[src/rtl/fetch_if.sv]
// fetch_if: bundle between the fetch stage, its decoder and the instruction ROM.
// The slave modport is the fetch unit's view. The master modport is the
// environment's view: the decoder controls, the ROM read data and everything
// the fetch unit reports back.
interface fetch_if;
    logic        en;
    logic        load_pc;
    logic        load_linkreg;
    logic        PC_source;
    logic [15:0] new_pc;
    logic [15:0] new_linkreg;
    logic [15:0] rom_addr;
    logic [20:0] rom_data;
    logic [20:0] INS;
    logic [15:0] INS_addr;
    logic        ins_valid;
    logic [15:0] link_top;
    logic [4:0]  stack_level;
    logic        stack_err;

    modport slave (
        input  en, load_pc, load_linkreg, PC_source, new_pc, new_linkreg, rom_data,
        output rom_addr, INS, INS_addr, ins_valid, link_top, stack_level, stack_err
    );

    modport master (
        output en, load_pc, load_linkreg, PC_source, new_pc, new_linkreg, rom_data,
        input  rom_addr, INS, INS_addr, ins_valid, link_top, stack_level, stack_err
    );
endinterface

[src/rtl/fetch_unit.sv]
// fetch_unit: instruction fetch stage in front of instruction_decoder.
// Holds the PC and the link storage, and drives a synchronous ROM.
// rom_addr is combinational, so a jump or return decided this cycle fetches
// its target right away and the decoder sees no bubble.
// Optional feature: define LINK_STACK_EN to replace the single link register
// with a STACK_DEPTH-entry circular LIFO that has overflow/underflow reporting.
module fetch_unit #(
    parameter logic [15:0] RESET_PC    = 16'h0000,
    parameter int          STACK_DEPTH = 8,
    parameter logic [20:0] NOP_WORD    = 21'h1F0000
) (
    input  logic   clk,
    input  logic   rst,
    fetch_if.slave bus
);
    localparam logic [4:0] DEPTH_L = 5'(STACK_DEPTH);

    typedef enum logic {BOOT, RUN} state_t;

    state_t      state_reg, state_next;
    logic [15:0] pc_reg;
    logic [15:0] nxt;
    logic [15:0] link_top;
    logic        accept;
    logic        do_call;

    // State register: BOOT until the first enabled edge, RUN afterwards
    always_ff @(posedge clk or posedge rst) begin
        if (rst) state_reg <= BOOT;
        else     state_reg <= state_next;
    end

    // Next state and next fetch address; decoder controls count only when accepted
    always_comb begin
        state_next = state_reg;
        accept     = 1'b0;
        nxt        = pc_reg;
        case (state_reg)
            BOOT: begin
                nxt = RESET_PC;
                if (bus.en) state_next = RUN;
            end
            RUN: begin
                accept = bus.en;
                if (accept && bus.load_pc && bus.PC_source) nxt = link_top;
                else if (accept && bus.load_pc)             nxt = bus.new_pc;
                else if (accept)                            nxt = pc_reg + 16'd1;
                else                                        nxt = pc_reg;
            end
            default: begin
                state_next = BOOT;
                nxt        = RESET_PC;
            end
        endcase
    end

    // pc tracks the address whose data the ROM is returning this cycle
    always_ff @(posedge clk or posedge rst) begin
        if (rst) pc_reg <= RESET_PC;
        else     pc_reg <= nxt;
    end

    assign do_call       = accept & bus.load_linkreg;
    assign bus.rom_addr  = nxt;
    assign bus.ins_valid = accept;
    assign bus.INS       = accept ? bus.rom_data : NOP_WORD;
    assign bus.INS_addr  = pc_reg;
    assign bus.link_top  = link_top;

`ifdef LINK_STACK_EN
    localparam int PTR_W = (STACK_DEPTH > 1) ? $clog2(STACK_DEPTH) : 1;

    logic [15:0]      stack_reg [STACK_DEPTH];
    logic [PTR_W-1:0] sp_reg, sp_next;       // index of the top entry
    logic [4:0]       level_reg, level_next;
    logic             err_reg, err_next;
    logic             wr_en;
    logic [PTR_W-1:0] wr_idx;
    logic             do_ret;

    assign do_ret = accept & bus.load_pc & bus.PC_source;

    // Stack bookkeeping: push wraps over the oldest entry when full, pop on empty only flags
    always_comb begin
        sp_next    = sp_reg;
        level_next = level_reg;
        err_next   = err_reg;
        wr_en      = 1'b0;
        wr_idx     = sp_reg + 1'b1;
        if (do_call && do_ret) begin
            // A call that is also a return swaps the top in place
            wr_en  = 1'b1;
            wr_idx = sp_reg;
            if (level_reg == 5'd0) err_next = 1'b1;
        end else if (do_call) begin
            wr_en   = 1'b1;
            wr_idx  = sp_reg + 1'b1;
            sp_next = sp_reg + 1'b1;
            if (level_reg == DEPTH_L) err_next   = 1'b1;
            else                      level_next = level_reg + 5'd1;
        end else if (do_ret) begin
            if (level_reg == 5'd0) begin
                err_next = 1'b1;
            end else begin
                sp_next    = sp_reg - 1'b1;
                level_next = level_reg - 5'd1;
            end
        end
    end

    // Stack pointer, fill level and sticky error flag
    always_ff @(posedge clk or posedge rst) begin
        if (rst) begin
            sp_reg    <= '0;
            level_reg <= 5'd0;
            err_reg   <= 1'b0;
        end else begin
            sp_reg    <= sp_next;
            level_reg <= level_next;
            err_reg   <= err_next;
        end
    end

    // Stack entries; all cleared on reset so link_top is deterministic
    always_ff @(posedge clk or posedge rst) begin
        if (rst) begin
            for (int i = 0; i < STACK_DEPTH; i++) stack_reg[i] <= 16'h0000;
        end else if (wr_en) begin
            stack_reg[wr_idx] <= bus.new_linkreg;
        end
    end

    // An empty stack returns to the boot address
    assign link_top        = (level_reg == 5'd0) ? RESET_PC : stack_reg[sp_reg];
    assign bus.stack_level = level_reg;
    assign bus.stack_err   = err_reg;
`else
    logic [15:0] link_reg;
    logic        called_reg;

    // Single link register: each call overwrites the return address
    always_ff @(posedge clk or posedge rst) begin
        if (rst) begin
            link_reg   <= 16'h0000;
            called_reg <= 1'b0;
        end else if (do_call) begin
            link_reg   <= bus.new_linkreg;
            called_reg <= 1'b1;
        end
    end

    assign link_top        = link_reg;
    // A zero-depth build would hold no link at all
    assign bus.stack_level = (called_reg && DEPTH_L != 5'd0) ? 5'd1 : 5'd0;
    assign bus.stack_err   = 1'b0;
`endif
endmodule
[src/flat_wrapper.sv]
// flat-port wrapper written by rule: the top's interface ports become plain ports
module fetch_unit_flat 
#(
    parameter logic [15:0] RESET_PC    = 16'h0000,
    parameter int          STACK_DEPTH = 8,
    parameter logic [20:0] NOP_WORD    = 21'h1F0000
)
  (clk, rst, bus_en, bus_load_pc, bus_load_linkreg, bus_PC_source, bus_new_pc, bus_new_linkreg, bus_rom_data, bus_rom_addr, bus_INS, bus_INS_addr, bus_ins_valid, bus_link_top, bus_stack_level, bus_stack_err);
  fetch_if bus_i ();
  input  logic clk;
  input  logic rst;
  input wire logic [$bits(bus_i.en)-1:0] bus_en;
  input wire logic [$bits(bus_i.load_pc)-1:0] bus_load_pc;
  input wire logic [$bits(bus_i.load_linkreg)-1:0] bus_load_linkreg;
  input wire logic [$bits(bus_i.PC_source)-1:0] bus_PC_source;
  input wire logic [$bits(bus_i.new_pc)-1:0] bus_new_pc;
  input wire logic [$bits(bus_i.new_linkreg)-1:0] bus_new_linkreg;
  input wire logic [$bits(bus_i.rom_data)-1:0] bus_rom_data;
  output wire logic [$bits(bus_i.rom_addr)-1:0] bus_rom_addr;
  output wire logic [$bits(bus_i.INS)-1:0] bus_INS;
  output wire logic [$bits(bus_i.INS_addr)-1:0] bus_INS_addr;
  output wire logic [$bits(bus_i.ins_valid)-1:0] bus_ins_valid;
  output wire logic [$bits(bus_i.link_top)-1:0] bus_link_top;
  output wire logic [$bits(bus_i.stack_level)-1:0] bus_stack_level;
  output wire logic [$bits(bus_i.stack_err)-1:0] bus_stack_err;
  assign bus_i.en = bus_en;
  assign bus_i.load_pc = bus_load_pc;
  assign bus_i.load_linkreg = bus_load_linkreg;
  assign bus_i.PC_source = bus_PC_source;
  assign bus_i.new_pc = bus_new_pc;
  assign bus_i.new_linkreg = bus_new_linkreg;
  assign bus_i.rom_data = bus_rom_data;
  assign bus_rom_addr = bus_i.rom_addr;
  assign bus_INS = bus_i.INS;
  assign bus_INS_addr = bus_i.INS_addr;
  assign bus_ins_valid = bus_i.ins_valid;
  assign bus_link_top = bus_i.link_top;
  assign bus_stack_level = bus_i.stack_level;
  assign bus_stack_err = bus_i.stack_err;
  fetch_unit #(.RESET_PC(RESET_PC), .STACK_DEPTH(STACK_DEPTH), .NOP_WORD(NOP_WORD)) u_core (.clk(clk), .rst(rst), .bus(bus_i));
endmodule
[config.mk]
export PLATFORM = ihp-sg13g2
export DESIGN_NAME = fetch_unit_flat
export DESIGN_NICKNAME = d
export VERILOG_FILES = /design/src/rtl/fetch_if.sv /design/src/rtl/fetch_unit.sv /design/src/flat_wrapper.sv
export SDC_FILE = /design/constraint.sdc
export NUM_CORES = 1
export LEC_CHECK = 0
export BUFFER_PORTS_ARGS = -buffer_cell sg13g2_buf_2
export CORE_MARGIN = 35
export CORE_UTILIZATION = 45
export CTS_BUF_LIST = sg13g2_buf_8
export DETAILED_ROUTE_END_ITERATION = 8
export PLACE_DENSITY = 0.87
export SLEW_MARGIN = 20
export SYNTH_ARGS = -nofsm -noshare
export SYNTH_HDL_FRONTEND = slang
export SYNTH_SLANG_ARGS = --single-unit
[constraint.sdc]
create_clock -name clk -period 3.3 [get_ports clk]
set_clock_uncertainty 0.1 [all_clocks]
set_input_delay 0.33 -clock clk [delete_from_list [all_inputs] [get_ports clk]]
set_output_delay 0.33 -clock clk [all_outputs]
set_load 0.005 [all_outputs]
==> results of run 1 <==
[layer usage]
layer,track usage [%],vias to the layer above
Metal5,0,-
Metal4,0,0
Metal3,7.849,36
Metal2,18.33,868
Metal1,-,978
[area by class of cell]
| class | count | area [sq um] |
|---|---|---|
| Clock inverter | 6 | 32.66 |
| Timing Repair Buffer | 146 | 1294 |
| Sequential cell | 34 | 1666 |
| Multi-Input combinational cell | 134 | 1671 |
| Inverter | 5 | 27.22 |
| Fill cell | 378 | 2486 |
| Tie cell | 5 | 36.29 |
| Clock buffer | 9 | 212.3 |
[path summary, 6_finish.rpt]
kind                       cells past startpoint  slack (ps)                             endpoint
max in group asynchronous                      4        2180   u_core.bus.link_top[7]$_DFFE_PP0P_
setup reg to reg                               5        1860  u_core.bus.link_top[11]$_DFFE_PP0P_
setup / recovery                               5        1410                     bus_rom_addr[14]
min in group asynchronous                      2         400     u_core.bus.INS_addr[3]$_DFF_PP0_
hold reg to reg                                1         180        u_core.called_reg$_DFFE_PP0P_
hold / removal                                 1         180        u_core.called_reg$_DFFE_PP0P_
[through the flow]
stage | util (%) | instances | instance area (sq um)
finish | 66.52 | 339 | 4939
global route | 66.52 | 339 | 4939
CTS | 66.52 | 339 | 4939
detailed placement | 63.22 | 324 | 4694
global placement | 63.22 | 324 | 4694
floorplan | - | 199 | 3622
[power groups by stage]
stage / Clock [W] / Sequential [W] / Combinational, W
2_1_floorplan: 0 / 0.000676 / 0.000122
3_3_place_gp: 0 / 0.000682 / 0.000270
3_5_place_dp: 0 / 0.000687 / 0.000275
4_1_cts: 0.000328 / 0.000683 / 0.000277
5_1_grt: 0.000347 / 0.000691 / 0.000296
6_report: 0.000324 / 0.000683 / 0.000270
[cell families after synthesis]
| kind of cell | share of synthesized area (%) |
|---|---|
| compound gates | 7.525 |
| xor+xnor | 5.253 |
| buf+inv | 6.919 |
| flops | 46.36 |
| mux | 16.16 |
| other cells | 0.2020 |
| simple gates | 17.58 |
[synth_stat cells (2+ instances only)]
cell type	instances
nand2_1	9
o21ai_1	15
nor3_2	4
xnor2_1	8
xor2_1	5
nor3_1	4
and2_1	20
mux2_1	32
a221oi_1	3
buf_4	2
buf_2	3
buf_1	13
nand3_1	4
and4_1	3
inv_1	5
nor4_2	3
a21oi_1	10
buf_8	3
nand4_1	5
nand2b_1	6
dfrbpq_1	34
[worst register-to-register path, stage delays in order, from the launching register on]
cell and delay [ps]:
dfrbpq_1 260, and2_1 200, nand2_1 220, buf_1 180, buf_1 190, mux2_1 180
==> results by group, run 1 <==
Drt
  – DRT iter0 DRCs: 126
  – Detail Route Antenna Nets: 0
  – Wire length on Metal3: 4201 um
  – Wl on Metal2: 7666 um
  – Top routing layer in use: Metal4
  – Drt first pass iters: 4
  – Via-to-Cell Ratio: 5.552
  – DR vias: 1882
  – Total Routed Length: 12140 um
  – Post-route DRC: 0
  – Metal4 WL post-DR: 266 um
  – Routed len/inst: 35.80 um

Global routing
  – Tot GR Track Use: 6.249%
  – GRT Residual Overflow: 0
  – First-pass GRT wire length: 16440 um
  – Antenna violations before repair: 0
  – Vias in the first global route: 1830
  – Largest net degree at the start of global routing: 9

Logic synthesis
  – Yosys cell types: 25
  – Leading area contributor after synthesis: dfrbpq_1
  – Synth warnings: 1
  – Top cells by area, synth: dfrbpq_1 (46%), mux2_1 (16%), and2_1 (5.1%)
  – Synth Cell Area: 3593 sq um
  – Yosys reg bits: 34
  – Ys flop type: dfrbpq_1
  – Synth top area share: 46.36%
  – Mapped Cells: 195
  – Syn avg cell area: 18.42 sq um
  – Post-synthesis sequential area ratio: 46.36%

Worst setup path
  – Crit path largest cell delay: 430 ps
  – CP Cell Sequence: nand4_1 -> nor2_2 -> a221oi_1 -> nor3_2 -> buf_2
  – Worst Setup SP: u_core.bus.INS_addr[4]$_DFF_PP0_
  – Cell family with most CP delay: simple AND/OR/NAND/NOR gates
  – Reg2Reg Launch Point: u_core.state_reg$_DFF_PP0_
  – CP arrival: 1460 ps
  – Classification of the worst setup path: reg2out
  – Worst Setup Start Kind: flop
  – Worst EP required: 2870 ps
  – Slowest-stage cell, CP: nand4_1
  – CP endpoint kind: output port
  – Critical Path Fanout Max: 7
  – Number of buffers and inverters on the critical path: 1

Clocking
  – Post_cts resized: 0
  – Clk slew on worst S/H paths: 30 ps
  – Clock Sink Count: 34
  – TritonCTS clock tree: done
  – Worst-Skew Late Latency: 170 ps
  – CTS Buf Count: 9
  – H-tree lvl count: 3
  – CTS max path bufs: 2
  – CTS Hold Bufs: 0
  – Root Buffer: buf_8
  – Post-CTS setup buffer count: 0

Power
  – Reg power frac: 53.5%
  – Gate power share: 21.1%
  – Lkg Pwr: 190.0 nW
  – Clock power share: 25.4%
  – Worst vdd ir: 2.161 mV
  – Total internal power: 0.0009848 W
  – Total power: 0.001276 W
  – Switching pwr: 0.0002912 W
  – P per Cell Area: 258.4 nW/um^2
  – Sw frac: 22.82%

Place
  – Worst slack, placed: 1442 ps
  – Hpwl dp: 10560 um
  – GP Congestion: 0.5309
  – Port buffer count: 129

Finish
  – Most common cell after layout, fill and taps aside: buf_2
  – Final nets: 394
  – Most frequent cells in the layout: buf_2 (129), dfrbpq_1 (34), mux2_1 (32), and2_1 (20), buf_1 (17)
  – Ant diodes: 0
  – Share of cells above drive strength 1: 43.07%
  – Area grow syn2layout: 37.47%

STA
  – Min Tclk post-route: 1892 ps
  – FMAX: 0.5286 GHz
  – RSZ-0062 raised after global routing: no
  – Setup TNS Final: 0 ps
  – Least-Margin Pin Slew: 475.9 ps
  – Max-fanout violation count: 0
  – Setup Viol. Count Final: 0
  – Final hold violations: 0
  – Final Cycle Share: 57.33%
  – Hold slack: 180.6 ps
  – Slew headroom: 81.02%
  – Slew Viols, Final: 0
  – Final setup margin: 1408 ps

Floorplanning
  – Die height: 159.4 um
  – IO Pins: 135
  – # Taps: 0
  – Die area: 25390 sq um
  – Core area: 7425 sq um
  – Initial Util: 48.39%
  – FP Rows: 22
  – Die Wd: 159.4 um

Min path
  – HP Class: reg2reg
  – Hold Path Origin: u_core.called_reg$_DFFE_PP0P_

Job
  – Max Cap Viol: 0

Status
  – Outcome: finished clean
(Power assumes the default switching activity.)
==> run 2, diff against run 1 <==
==> constraint.sdc (replaced) <==
create_clock -name clk -period 1.83 [get_ports clk]
set_clock_uncertainty 0.1 [all_clocks]
set_input_delay 0.183 -clock clk [delete_from_list [all_inputs] [get_ports clk]]
set_output_delay 0.183 -clock clk [all_outputs]
set_load 0.005 [all_outputs]
==> run 2 against run 1 <==
Effect of this change: cell area up 0.77%; die area stayed put; power up 80%; non-clock buffer count grew 4; worst setup slack lost 1200 ps; clock power rose by 78%; critical path type unchanged; highest routed layer unchanged.
==> results by group, run 2 (same netlist as run 1, synthesis figures left out) <==
Status
  – Outcome: finished clean

Drt
  – Drt first pass iters: 4 (unchanged)
  – Wl on Metal2: 7499 um (-2.2%)
  – Detail Route Antenna Nets: 0 (unchanged)
  – Total Routed Length: 12050 um (-0.73%)
  – Post-route DRC: 0 (unchanged)
  – Metal4 WL post-DR: 355 um (+33%)
  – Via-to-Cell Ratio: 5.475 (-1.4%)
  – Wire length on Metal3: 4191 um (-0.24%)
  – Routed len/inst: 35.12 um (-1.9%)
  – DRT iter0 DRCs: 136 (+7.9%)
  – DR vias: 1878 (-0.21%)

STA
  – Slew Viols, Final: 0 (unchanged)
  – Slew headroom: 86.05% (+5.0 points)
  – Final hold violations: 0 (unchanged)
  – Final Cycle Share: 86.40%
  – Max-fanout violation count: 0 (unchanged)
  – Setup Viol. Count Final: 0 (unchanged)
  – Min Tclk post-route: 1581 ps
  – Setup TNS Final: 0 ps (unchanged)
  – RSZ-0062 raised after global routing: no
  – FMAX: 0.6325 GHz
  – Least-Margin Pin Slew: 349.7 ps (-126.2 ps)

Clocking
  – Post-CTS setup buffer count: 0 (unchanged)
  – Clock Sink Count: 34 (unchanged)
  – Root Buffer: buf_8
  – CTS Buf Count: 9 (unchanged)
  – TritonCTS clock tree: done
  – CTS Hold Bufs: 0 (unchanged)
  – Clk slew on worst S/H paths: 30 ps (about the same)
  – Worst-Skew Late Latency: 170 ps (about the same)
  – H-tree lvl count: 3 (unchanged)
  – Post_cts resized: 0 (unchanged)
  – CTS max path bufs: 2 (unchanged)

Worst setup path
  – CP arrival: 1300 ps (-160 ps)
  – Critical Path Fanout Max: 6 (-1)
  – Reg2Reg Launch Point: u_core.bus.INS_addr[8]$_DFF_PP0_
  – Crit path largest cell delay: 330 ps (-100 ps)
  – Cell family with most CP delay: simple AND/OR/NAND/NOR gates
  – Slowest-stage cell, CP: nand4_1
  – Number of buffers and inverters on the critical path: 1 (unchanged)
  – Worst Setup SP: u_core.bus.INS_addr[8]$_DFF_PP0_
  – Worst Setup Start Kind: flop
  – Classification of the worst setup path: reg2out
  – Worst EP required: 1550 ps (-1320 ps)
  – CP Cell Sequence: nand4_1 -> nor4_2 -> xnor2_1 -> a21oi_1 -> buf_2
  – CP endpoint kind: output port

Place
  – Port buffer count: 129 (unchanged)
  – Hpwl dp: 10570 um (about the same)
  – Dpl cell area: 4732 sq um (+0.81%)
  – GP Congestion: 0.5303 (-0.11%)
  – Cell Count Post-Placement: 328 (+1.2%)

Global routing
  – GRT Residual Overflow: 0 (unchanged)
  – Tot GR Track Use: 6.162% (-0.087 points)
  – First-pass GRT wire length: 16080 um (-2.2%)
  – Largest net degree at the start of global routing: 9 (unchanged)
  – Vias in the first global route: 1841 (+0.60%)
  – Antenna violations before repair: 0 (unchanged)

Floorplanning
  – Core area: 7425 sq um (unchanged)
  – # Taps: 0 (unchanged)
  – Die height: 159.4 um (unchanged)
  – FP Rows: 22 (unchanged)
  – IO Pins: 135 (unchanged)
  – Die Wd: 159.4 um (unchanged)
  – Initial Util: 48.39% (unchanged)
  – Die area: 25390 sq um (unchanged)

Finish
  – Final Cell Area: 4977 sq um (+0.77%)
  – Area grow syn2layout: 38.54%
  – Final Util: 67.03% (+0.51 points)
  – Most frequent cells in the layout: buf_2 (130), dfrbpq_1 (34), mux2_1 (32), and2_1 (20), buf_1 (19)
  – Post-Layout Cell Count: 343 (+1.2%)
  – Most common cell after layout, fill and taps aside: buf_2
  – Share of cells above drive strength 1: 43.15% (+0.081 points)
  – Ant diodes: 0 (unchanged)
  – Final nets: 398 (+1.0%)

Power
  – Lkg Pwr: 192.7 nW (+1.4%)
  – Worst vdd ir: 5.527 mV (+160%)
  – P per Cell Area: 461.3 nW/um^2 (+79%)
  – Total power: 0.002296 W (+80%)

Job
  – Max Cap Viol: 0 (unchanged)

Min path
  – HP Class: in2reg
  – Hold Path Origin: bus_new_linkreg[9]
run 2: cell count changes in the layout (fill, tap and decap cells not counted), sizes merged:
cell | before | now
buf | 155 | 159
run 2: metrics by stage:
stage	hold WS, ps	worst slack, ps
after floorplan	160.8	693.0
after global placement	173.6	470.6
after global routing	92.39	166.8
after CTS	95.76	235.8
after detailed placement	175.2	408.1
final	105.6	248.9
run 2: path summary, 6_finish.rpt:
kind / end / slack (ps) / depth (start not counted)
max: bus_rom_addr[13] / 250 / 5
min: u_core.bus.link_top[9]$_DFFE_PP0P_ / 110 / 2
max reg2reg: u_core.bus.INS_addr[13]$_DFF_PP0_ / 570 / 4
min reg2reg: u_core.called_reg$_DFFE_PP0P_ / 180 / 1
max in group asynchronous: u_core.bus.link_top[12]$_DFFE_PP0P_ / 930 / 4
min in group asynchronous: u_core.bus.link_top[0]$_DFFE_PP0P_ / 260 / 2
run 2: layer usage:
metal   global-route usage (%)  up-vias  part of all wire, %
Metal1                       -      988                    -
Metal2                   17.95      842                   62
Metal3                   7.701       48                   35
Metal4                  0.1711        0                  2.9
Metal5                       0        -                    0
run 2: area by class of cell:
type,instances,area [sq um]
Sequential cell,34,1666
Clock buffer,9,212.3
Multi-Input combinational cell,134,1671
Inverter,5,27.22
Tie cell,5,36.29
Clock inverter,6,32.66
Timing Repair Buffer,150,1332
Fill cell,357,2448
run 2: power breakdown:
| group | total, W | switching, W | internal (W) |
|---|---|---|---|
| registers | 0.00123 | 0.0000875 | 0.00114 |
| logic | 0.000487 | 0.000221 | 0.000266 |
| clock network | 0.000578 | 0.000208 | 0.000370 |
==> run 3, diff against run 2 <==
==> constraint.sdc (replaced) <==
create_clock -name clk -period 1.8 [get_ports clk]
set_clock_uncertainty 0.1 [all_clocks]
set_input_delay 0.18 -clock clk [delete_from_list [all_inputs] [get_ports clk]]
set_output_delay 0.18 -clock clk [all_outputs]
set_load 0.005 [all_outputs]
==> run 3 against run 2 <==
Effect of this change: clock power grew 3%; cell count shrank 0.29%; utilization shrank 0.22 points; worst setup slack lost 23 ps; die area unchanged; critical path depth unchanged; sequential cell count is the same; first-iteration DRC count decreased by 26%; cell area shrank 0.33%; via count shrank 1.5%; global-route usage about the same; highest routed layer unchanged.
==> results by group, run 3 (same netlist as run 1, synthesis figures left out) <==
Floorplanning
  – Die area: 25390 sq um (unchanged)
  – Die Wd: 159.4 um (unchanged)
  – Core area: 7425 sq um (unchanged)
  – Die height: 159.4 um (unchanged)
  – # Taps: 0 (unchanged)
  – IO Pins: 135 (unchanged)
  – Initial Util: 48.39% (unchanged)
  – FP Rows: 22 (unchanged)

Min path
  – HP Class: in2reg
  – Hold path cells: 2 (unchanged)
  – Hold endpoint: u_core.bus.link_top[5]$_DFFE_PP0P_
  – Hold Path Origin: bus_new_linkreg[5]

Place
  – GP Congestion: 0.5312 (+0.17%)
  – Hpwl dp: 10610 um (+0.42%)
  – Dpl cell area: 4716 sq um (-0.35%)
  – Port buffer count: 129 (unchanged)

Worst setup path
  – Worst Setup Start Kind: flop
  – Reg2Reg Launch Point: u_core.state_reg$_DFF_PP0_
  – CP endpoint kind: output port
  – Reg-to-reg setup timing slack: 530 ps (-40 ps)
  – CP Cell Sequence: nand4_1 -> nor3_2 -> a221oi_1 -> nor3_2 -> buf_2
  – Classification of the worst setup path: reg2out
  – R2R depth: 4 (unchanged)
  – Slowest-stage cell, CP: nand4_1
  – Reg-to-Reg End: u_core.bus.link_top[9]$_DFFE_PP0P_
  – WP depth: 5 (unchanged)
  – Crit path largest cell delay: 350 ps (+20 ps)
  – CP arrival: 1290 ps (about the same)
  – Worst EP required: 1520 ps (-30 ps)
  – Cell family with most CP delay: simple AND/OR/NAND/NOR gates
  – Critical Path Fanout Max: 6 (unchanged)
  – Number of buffers and inverters on the critical path: 1 (unchanged)
  – CP most frequent cell: nor3_2

Clocking
  – Post_cts resized: 0 (unchanged)
  – CTS Hold Bufs: 0 (unchanged)
  – TritonCTS clock tree: done
  – H-tree lvl count: 3 (unchanged)
  – Worst-Skew Late Latency: 170 ps (about the same)
  – Post-CTS setup buffer count: 0 (unchanged)
  – Clock Sink Count: 34 (unchanged)
  – Clk slew on worst S/H paths: 30 ps (about the same)
  – CTS Buf Count: 9 (unchanged)
  – CTS max path bufs: 2 (unchanged)
  – Root Buffer: buf_8

STA
  – Setup Viol. Count Final: 0 (unchanged)
  – Setup TNS Final: 0 ps (unchanged)
  – Max-fanout violation count: 0 (unchanged)
  – FMAX: 0.6355 GHz
  – Min Tclk post-route: 1574 ps
  – Least-Margin Pin Slew: 369.5 ps (+19.79 ps)
  – Final Cycle Share: 87.42%
  – Slew headroom: 85.26% (-0.79 points)
  – Final hold violations: 0 (unchanged)
  – RSZ-0062 raised after global routing: no
  – Slew Viols, Final: 0 (unchanged)

Global routing
  – Largest net degree at the start of global routing: 9 (unchanged)
  – First-pass GRT wire length: 16330 um (+1.5%)
  – Tot GR Track Use: 6.188% (+0.026 points)
  – GRT Residual Overflow: 0 (unchanged)
  – Antenna violations before repair: 0 (unchanged)
  – Vias in the first global route: 1857 (+0.87%)

Drt
  – Detail Route Antenna Nets: 0 (unchanged)
  – DRT iter0 DRCs: 100 (-26%)
  – Routed len/inst: 35.33 um (+0.59%)
  – Post-route DRC: 0 (unchanged)
  – Total Routed Length: 12080 um (+0.30%)
  – Via-to-Cell Ratio: 5.406 (-1.3%)
  – DR vias: 1849 (-1.5%)
  – Drt first pass iters: 4 (unchanged)

Finish
  – Fill count: 386 (+8.1%)
  – Most frequent cells in the layout: buf_2 (129), dfrbpq_1 (34), mux2_1 (32), and2_1 (20), buf_1 (20)
  – Final nets: 397 (-0.25%)
  – Ant diodes: 0 (unchanged)
  – Area grow syn2layout: 38.08%
  – Share of cells above drive strength 1: 42.69% (-0.46 points)
  – Final Cell Area: 4961 sq um (-0.33%)
  – Most common cell after layout, fill and taps aside: buf_2

Power
  – Lkg Pwr: 189.5 nW (-1.6%)
  – P per Cell Area: 472.5 nW/um^2 (+2.4%)
  – Worst vdd ir: 3.595 mV (-35%)

Status
  – Outcome: finished clean

Job
  – Max Cap Viol: 0 (unchanged)
[run 3: worst max-delay path by stage]
stage	startpoint	to	slack, ps
after detailed placement	bus_en	bus_rom_addr[12]	330
after global placement	bus_en	bus_rom_addr[12]	380
after CTS	u_core.bus.INS_addr[8]$_DFF_PP0_	bus_rom_addr[14]	210
after floorplan	u_core.bus.INS_addr[8]$_DFF_PP0_	bus_rom_addr[13]	670
after global routing	u_core.bus.INS_addr[8]$_DFF_PP0_	bus_rom_addr[14]	90
final	u_core.bus.INS_addr[8]$_DFF_PP0_	bus_rom_addr[14]	230
[run 3: where the power goes]
group / switching [W] / total, W / internal [W]
Clock: 0.000219 / 0.000595 / 0.000376
Sequential: 0.0000897 / 0.00125 / 0.00116
Combinational: 0.000227 / 0.000497 / 0.000269
Total: 0.000536 / 0.00234 / 0.00181
[run 3: stage by stage]
step	hold WS [ps]	util [%]	instances	setup slack, ps	power (W)
after global routing	89.65	66.81	342	94.35	0.002441
final	102.2	66.81	342	226.4	0.002344
after CTS	93.47	66.81	342	209.7	0.002365
after floorplan	160.8	-	199	666.0	0.001463
after detailed placement	175.2	63.51	327	326.5	0.001765
after global placement	173.9	63.51	327	382.8	0.001749
[run 3: layer usage]
layer	wire length (um)	GRT usage (%)	up-vias
Metal1	-	-	982
Metal2	7781	18.42	849
Metal3	4190	7.566	18
Metal4	111	0	0
Metal5	0	0	-
[run 3: cell type report]
| type | count | area, sq um | share of cell area (%) |
|---|---|---|---|
| Clock buffer | 9 | 212.3 | 4.279 |
| Clock inverter | 6 | 32.66 | 0.6584 |
| Inverter | 5 | 27.22 | 0.5486 |
| Multi-Input combinational cell | 134 | 1671 | 33.69 |
| Sequential cell | 34 | 1666 | 33.58 |
| Tie cell | 5 | 36.29 | 0.7315 |
| Timing Repair Buffer | 149 | 1315 | 26.52 |
